[src/rtl/brightness_ctrl_pkg.sv]
// Shared definitions for the brightness control path: the common level width
// (also used by the PWM stage) and the range clamp applied to every level source.
package brightness_ctrl_pkg;

  localparam int LEVEL_W = 10;

  typedef logic [LEVEL_W-1:0] level_t;

  function automatic level_t clamp_level(input level_t x, input level_t lo, input level_t hi);
    if (x < lo)      return lo;
    else if (x > hi) return hi;
    else             return x;
  endfunction

endpackage

[src/rtl/light_avg.sv]
// Block averager for the ambient-light sensor: sums 2**AVG_LOG2 samples and
// publishes their clamped mean on avg_reg once the block is complete.
module light_avg
  import brightness_ctrl_pkg::*;
#(
  parameter int AVG_LOG2  = 3,
  parameter int MIN_LEVEL = 16,
  parameter int MAX_LEVEL = 1000
) (
  input  logic   clk,
  input  logic   reset,
  input  logic   sample_valid,
  input  level_t sample,
  output level_t avg_reg
);

  // Wide enough for 2**AVG_LOG2 full-scale samples, so the sum cannot wrap.
  localparam int ACC_W = LEVEL_W + AVG_LOG2;
  localparam int CNT_W = (AVG_LOG2 > 0) ? AVG_LOG2 : 1;
  localparam logic [CNT_W-1:0] CNT_LAST = CNT_W'((2 ** AVG_LOG2) - 1);
  localparam level_t LO = level_t'(MIN_LEVEL);
  localparam level_t HI = level_t'(MAX_LEVEL);

  logic [ACC_W-1:0] acc;
  logic [CNT_W-1:0] cnt;
  logic [ACC_W-1:0] sum;
  logic [ACC_W-1:0] mean_wide;
  level_t           mean;

  assign sum       = acc + ACC_W'(sample);
  assign mean_wide = sum >> AVG_LOG2;
  assign mean      = mean_wide[LEVEL_W-1:0];

  // NOTE: registers are updated with non-blocking assignments so every flop
  // samples the pre-edge values of the others, independent of statement order.
  always_ff @(posedge clk or posedge reset) begin
    if (reset) begin
      acc     <= '0;
      cnt     <= '0;
      avg_reg <= LO;
    end else if (sample_valid) begin
      if (cnt == CNT_LAST) begin
        avg_reg <= clamp_level(mean, LO, HI);
        acc     <= '0;
        cnt     <= '0;
      end else begin
        acc <= sum;
        cnt <= cnt + 1'b1;
      end
    end
  end

endmodule

[src/rtl/brightness_ctrl.sv]
// Brightness level generator for the PWM stage: selects the averaged sensor or
// the host value, clamps it, and slews level_pwm toward it one LSB per tick.
module brightness_ctrl
  import brightness_ctrl_pkg::*;
#(
  parameter int AVG_LOG2  = 3,
  parameter int STEP_DIV  = 1000,
  parameter int MIN_LEVEL = 16,
  parameter int MAX_LEVEL = 1000
) (
  input  logic   clk,
  input  logic   reset,
  input  logic   sample_valid,
  input  level_t sample,
  input  logic   manual_en,
  input  level_t manual_level,
  output level_t level_pwm,
  output level_t target,
  output logic   settled
);

  if (MIN_LEVEL > MAX_LEVEL) begin : g_bad_limits
    $error("brightness_ctrl: MIN_LEVEL must not exceed MAX_LEVEL");
  end
  if (MAX_LEVEL >= (2 ** LEVEL_W)) begin : g_bad_max
    $error("brightness_ctrl: MAX_LEVEL does not fit in LEVEL_W bits");
  end
  if (STEP_DIV < 1) begin : g_bad_div
    $error("brightness_ctrl: STEP_DIV must be at least 1");
  end

  localparam int PRE_W = (STEP_DIV > 1) ? $clog2(STEP_DIV) : 1;
  localparam logic [PRE_W-1:0] PRE_LAST = PRE_W'(STEP_DIV - 1);
  localparam level_t LO = level_t'(MIN_LEVEL);
  localparam level_t HI = level_t'(MAX_LEVEL);

  level_t           avg_reg;
  logic [PRE_W-1:0] prescaler;
  logic             tick;

  light_avg #(
    .AVG_LOG2 (AVG_LOG2),
    .MIN_LEVEL(MIN_LEVEL),
    .MAX_LEVEL(MAX_LEVEL)
  ) u_light_avg (
    .clk         (clk),
    .reset       (reset),
    .sample_valid(sample_valid),
    .sample      (sample),
    .avg_reg     (avg_reg)
  );

  // Free-running; target changes never restart it, so step spacing stays regular.
  assign tick = (prescaler == PRE_LAST);

  always_ff @(posedge clk or posedge reset) begin
    if (reset) prescaler <= '0;
    else       prescaler <= tick ? '0 : prescaler + 1'b1;
  end

  always_ff @(posedge clk or posedge reset) begin
    if (reset)          target <= LO;
    else if (manual_en) target <= clamp_level(manual_level, LO, HI);
    else                target <= avg_reg;
  end

  // Slew compares against the pre-edge target, so a redirect lands on the next tick.
  always_ff @(posedge clk or posedge reset) begin
    if (reset) begin
      level_pwm <= '0;
    end else if (tick) begin
      if (level_pwm < target)      level_pwm <= level_pwm + 1'b1;
      else if (level_pwm > target) level_pwm <= level_pwm - 1'b1;
    end
  end

  assign settled = (level_pwm == target);

endmodule

[config.mk]
export PLATFORM = ihp-sg13g2
export DESIGN_NAME = brightness_ctrl
export DESIGN_NICKNAME = d
export VERILOG_FILES = /design/src/rtl/brightness_ctrl_pkg.sv /design/src/rtl/light_avg.sv /design/src/rtl/brightness_ctrl.sv
export SDC_FILE = /design/constraint.sdc
export NUM_CORES = 1
export LEC_CHECK = 0
export BUFFER_PORTS_ARGS = -buffer_cell sg13g2_buf_4
export CAP_MARGIN = 20
export CORE_AREA = 18 18 174 177
export DETAILED_ROUTE_END_ITERATION = 7
export DIE_AREA = 0 0 192 195
export SLEW_MARGIN = 5
export SYNTH_ARGS = -nofsm -noshare
export SYNTH_HDL_FRONTEND = slang
export SYNTH_SLANG_ARGS = --single-unit
[constraint.sdc]
create_clock -name clk -period 3.95 [get_ports clk]
set_input_delay 0.79 -clock clk [delete_from_list [all_inputs] [get_ports clk]]
set_output_delay 0.79 -clock clk [all_outputs]
set_load 0.02 [all_outputs]
## After elaboration in Yosys (flattened, before gate mapping)

Index checks and enable logic that the tools add are counted.

| cells by class | value |
|---|---|
| $add $sub $neg | 5 |
| mux-type cells | 10 |
| equal/unequal tests | 3 |
| reduce and logical (&&, ||, !) cells | 3 |
| magnitude comparators | 6 |

Operator list:

| cell | count |
|---|---|
| 10-bit 2-to-1 mux | 8 |
| 10-bit by 1-bit adder with 10-bit output, second input constant | 2 |
| 10-bit greater-than comparator, second input constant | 2 |
| 10-bit by 5-bit < comparator with 1-bit output, second input constant | 2 |
| 13-bit by 10-bit adder with 13-bit output | 1 |
| 13-bit 2-to-1 mux | 1 |
| 10-bit == test | 1 |
| 10-bit == test, second input constant | 1 |
| 10-bit greater-than comparator | 1 |
| 10-bit < comparator | 1 |
| 10-bit by 1-bit subtractor with 10-bit output, second input constant | 1 |
| 2-bit AND reduction | 2 |
| 3-bit by 1-bit adder with 3-bit output, second input constant | 1 |
| 3-bit == test, second input constant | 1 |
| 3-bit 2-to-1 mux | 1 |
| 2-bit nonzero test | 1 |

| word-level totals | value |
|---|---|
| word-level logic and storage cells | 33 |
| flip-flop bits (word level) | 56 |
| input port bits | 24 |

## Longest topological paths before layout

| depth | value |
|---|---|
| word-level depth | 4 |
| depth in mapped cells | 13 |
| mapped depth without buffers | 10 |

## Cells and area by module

Synthesis repeated with hierarchy kept, for this count alone.

| second synthesis, totals | value |
|---|---|
| cells, all modules | 418 |
| area, all modules | 6341.1 µm² |

Modules (own cells, without submodules):

| module | cells an instance | seq. area each (µm²) | area each (µm²) | times used |
|---|---|---|---|---|
| light_avg | 230 | 1273.7 | 3242.2 | 1 |
| brightness_ctrl | 188 | 1469.7 | 3098.9 | 1 |

## Least setup slack after synthesis

Ideal clock, no wire load.

| timing | value |
|---|---|
| path kind | input to register |
| start | input sample[2] |
| end | register u_light_avg.avg_reg[1] |
| required time | 3.822 ns |
| stages | 13 |
| path slack | 1.653 ns |
| arrival | 2.169 ns |
| buffers on the path | 3 |
| setup time | 0.128 ns |
| cell sequence | or2_2 and2_1 buf_4 a221oi_1 a221oi_1 buf_4 a21o_1 buf_4 a221oi_1 nand3b_1 nor4_2 nand3b_1 o21ai_1 |

| between the ends | value |
|---|---|
| longest elaborated chain between the ends | 4 |
| elaborated cells between the ends (all ways) | 5 |
| those cells by class | add/sub (1); order compare (2); mux (2) |

RTL lines:

| element | line | RTL |
|---|---|---|
| start, declared | brightness_ctrl.sv:14 | `input level_t sample,` |
| 13-bit by 10-bit adder with 13-bit output * | light_avg.sv:30 | `assign sum = acc + ACC_W'(sample);` |
| 10-bit greater-than comparator | brightness_ctrl_pkg.sv:11 | `else if (x > hi) return hi;` |
| 10-bit 2-to-1 mux | brightness_ctrl_pkg.sv:11 |  |
| 10-bit 2-to-1 mux * | brightness_ctrl_pkg.sv:10 | `if (x < lo) return lo;` |
| end signal, assigned | light_avg.sv:43 | `avg_reg <= clamp_level(mean, LO, HI);` |
| end, declared | light_avg.sv:14 | `output level_t avg_reg` |

Mark *: on every way between the ends. The rest lies on a longest branch, timed or not.
A chain may end at the register's enable or synchronous reset.

## Final worst setup path

| timing | value |
|---|---|
| start | input sample[0] |
| end | register u_light_avg.avg_reg[0] |

The elaborated chain is that of the path after synthesis.

==> summary.md <==
| Metric | Value |
|---|---|
| CTS Hold Bufs | 0 |
| Post-layout min period | around 2.5 ns |
| Max-fanout violation count | 0 |
| Overall die height | 195 um |
| Crit. End Element | flip-flop |
| Crit. Startpoint | sample[0] |
| Synth warn | 1 |
| First-pass GRT wire length | ~19,000 um |
| Worst setup path endpoint | u_light_avg.avg_reg[0] |
| Ant. Diodes | 0 |
| Top reg by flops | u_light_avg.acc |
| Max reg flops | 13 |
| Netlist Area Pre-Place | about 6700 um^2 |
| Status | finished, final reports clean |
| Clk sinks | 56 |
| Setup bufs post-CTS | 0 |
| Nets@finish | approximately 520 |
| Max Clock Skew | roughly 0.0034 ns |
| Largest net degree at the start of global routing | 9 |
| Fill count | about 1.6k |
| I/O Pins | 45 |
| Lkg Pwr | roughly 1100 nW |
| Vias in the first global route | ~3.1k |
| HPWL after DPL | 9840 um |
| Worst-Margin Slew | ~0.36 ns |
| Area after DPL | a little over 7000 um^2 |
| Maxcap violations | 0 |
| FP Rows | a little over 40 |
| Via density | between 6 and 7 |
| Metal2 Use GR | about 10% |
| Hold Violations, Final | 0 |
| PortBufs | 44 |
| CTS tree | done |
| CP delay by family, top | compound AO/OA/AOI/OAI gates |
| Flops & latches, synth | 56 |
| Final WS setup | 1.41 ns |
| Initial antenna violation count | 0 |
| DP Worst Slack | roughly 1.2 ns |
| Core area | 24,100 um^2 |
| Levels on crit path | 11 |
| Die X | ~190 um |
| Final setup viols | 0 |
| Routed Wire Length | between 10,000 and 15,000 um |
| Slew Viols, Final | 0 |
| Most used routing layer | Metal2 |
| Multi-input logic area | 3450 um^2 |
| Worst r2r path cells | 10 |
| WS Path Type | in2reg |
| Placed Cells | just under 500 |
| TAP cells | 0 |
| Root Buffer | buf_8 |
| Full die area | between 30,000 and 40,000 um^2 |
| Synthesized instance count | 452 |
| Synth-to-layout area growth | 11.0% |
| Metal4 Routed Length | about 390 um |
| GPL Wtd Cong | between 0.4 and 0.5 |
| Total gr overflow | 0 |
| Share of layout cells above drive strength 1 | between 10% and 20% |
| Part of the Yosys area used for sequential elements | about two fifths |
| DR WL/cell | roughly 24 um |
| Resized cells post-CTS | 0 |
| Initial core utilization | approximately 28% |
| Total power | between 1.5 and 2 mW |
| Metal3 WL post-DR | ~5500 um |
| Grt Metal4 use | less than 1% |
| Syn nets | around 480 |
| Netlist cell types | 33 |
| Slew HR | between 80% and 90% |
| Via count | approximately 3.1k |
| Hold Path Class | reg2reg |
| Non-Filler Instances | 496 |
| Critical path required time | 3.99 ns |
| Tcrit/Tclk final | between 60 and 70% |
| Slowest-stage cell, CP | a221oi_1 |
| Crit path cell chain | buf_4 > nand2_2 > o21ai_1 > a21oi_2 > a221oi_1 > a21oi_2 > mux2_1 > nand4_1 > nand3_1 > nand3b_1 > o21ai_1 |
| RSZ-0062 raised after global routing | false |
| DRC viols | 0 |
| Antenna-violating nets left | 0 |
| Initial DRC count | roughly 180 |
| Fin area | between 7000 and 8000 um^2 |
| Peak VDD IR | 2010 uV |
| Worst reg2reg startpoint | u_light_avg.acc[1] |
| Setup TNS | 0 ns |
| WL Metal2 | slightly above 6000 um |
| R2r setup slk | around 1.9 ns |
| RR Endpoint | u_light_avg.avg_reg[0] |
| Avg Cell Area, Syn | around 15 um^2 |
| Startpoint Class | input pin |
| Max Buffers Root-to-Sink | 2 |
| Crit path DAT | between 2 and 3 ns |
| F_max | between 300 and 400 MHz |
| Buf+Inv Stages, Crit Path | 1 |
| Pre-antenna DRT Iters | 4 |
| Worst-path clk slew | 0.03 ns |
| Num CTS Buffers | 9 |
| Metal3 Use GR | 6.75% |
| GRT Overall Usage | 4.21% |
| Crit-path max FO | 8 |
| Register area | 2740 um^2 |
| H-tree depth | 3 |
| Largest stage delay on the critical path | roughly 0.34 ns |
| Later-pin clock latency in the skew report | between 0.15 and 0.2 ns |
| Cell area power density | about 260 nW/um^2 |
-- logic make-up after synthesis --
| logic type | synth area share [%] |
|---|---|
| buffers and inverters | 7.13 |
| XOR/XNOR | 10.4 |
| AND/OR/NAND/NOR | 23.7 |
| AO/OA/AOI/OAI | 14.6 |
| flip-flops | 41.1 |
| multiplexers | 2.99 |
-- report_power, final --
part	internal [mW]	switching, mW	total [mW]
Clock	0.168	0.126	0.295
Sequential	0.954	0.0950	1.05
Combinational	0.264	0.334	0.598
Total	1.39	0.555	1.94
-- layout make-up --
| class | instances | share of cell area (%) |
|---|---|---|
| sequential | 56 | 37.1 |
| multi-input combinational | 329 | 46.6 |
| timing repair buffer | 67 | 10.9 |
| clock buffer | 9 | 2.87 |
| inverter | 35 | 2.57 |
-- cell usage after synthesis, drive strengths merged --
cell	n	area, um^2
dfrbpq	56	2740
o21ai	43	390
nand2	40	294
nor2	37	272
inv	35	191
xnor2	33	479
buf	32	285
nand3	19	172
a21oi	18	180
nand2b	17	154
nor3	15	136
xor2	15	218
a21o	11	140
a22oi	11	119
and2	11	99.8
mux2	11	200
a221oi	10	145
nand4	10	109
or2	9	83.5
nor4	6	98.0
nand3b	5	63.5
and3	2	25.4
nor2b	2	18.1
or3	2	25.4
and4	1	14.5
or4	1	14.5
-- tightest hold or removal path: cells and delay by family (launching register included) --
family / cells / cell delay [ns]
AOI/OAI and AO/OA: 1 / 0.04
DFF: 1 / 0.18
and+or+nand+nor: 1 / 0.04
-- routing by layer --
metal | part of all wire, % | vias up
Metal1 | - | 1660
Metal2 | 51 | 1415
Metal3 | 46 | 73
Metal4 | 3.3 | 0
Metal5 | 0 | -
-- stage by stage --
| stage | util [%] | hold WS, ns |
|---|---|---|
| after floorplan | - | 0.260 |
| after global placement | 29.8 | 0.272 |
| after detailed placement | 29.8 | 0.281 |
| after CTS | 30.7 | 0.289 |
| after global routing | 30.7 | 0.303 |
| final | 30.7 | 0.284 |
-- cell usage in the layout, fill, tap and decap left out, types with 11 or more instances in the layout --
master	netlist	final
o21ai_1	43	43
nand2b_1	17	17
nor2_1	36	36
mux2_1	11	11
a22oi_1	11	11
and2_1	11	11
xor2_1	15	15
buf_4	7	44
dfrbpq_1	56	56
a21o_1	11	11
nor3_1	15	15
inv_1	35	35
buf_1	24	23
xnor2_1	33	33
a21oi_1	15	15
nand2_1	39	39
nand3_1	19	19
-- worst min path at each step --
stage / from / to / slack [ns] / depth (start not counted)
global placement: prescaler[4] / prescaler[4] / 0.27 / 1
floorplan: prescaler[4] / prescaler[4] / 0.26 / 1
finish: u_light_avg.avg_reg[9] / u_light_avg.avg_reg[9] / 0.28 / 2
detailed placement: u_light_avg.avg_reg[9] / u_light_avg.avg_reg[9] / 0.28 / 2
global route: u_light_avg.avg_reg[6] / u_light_avg.avg_reg[6] / 0.30 / 2
CTS: u_light_avg.avg_reg[9] / u_light_avg.avg_reg[9] / 0.29 / 2
Note: power is estimated with default switching activity, not from simulation.
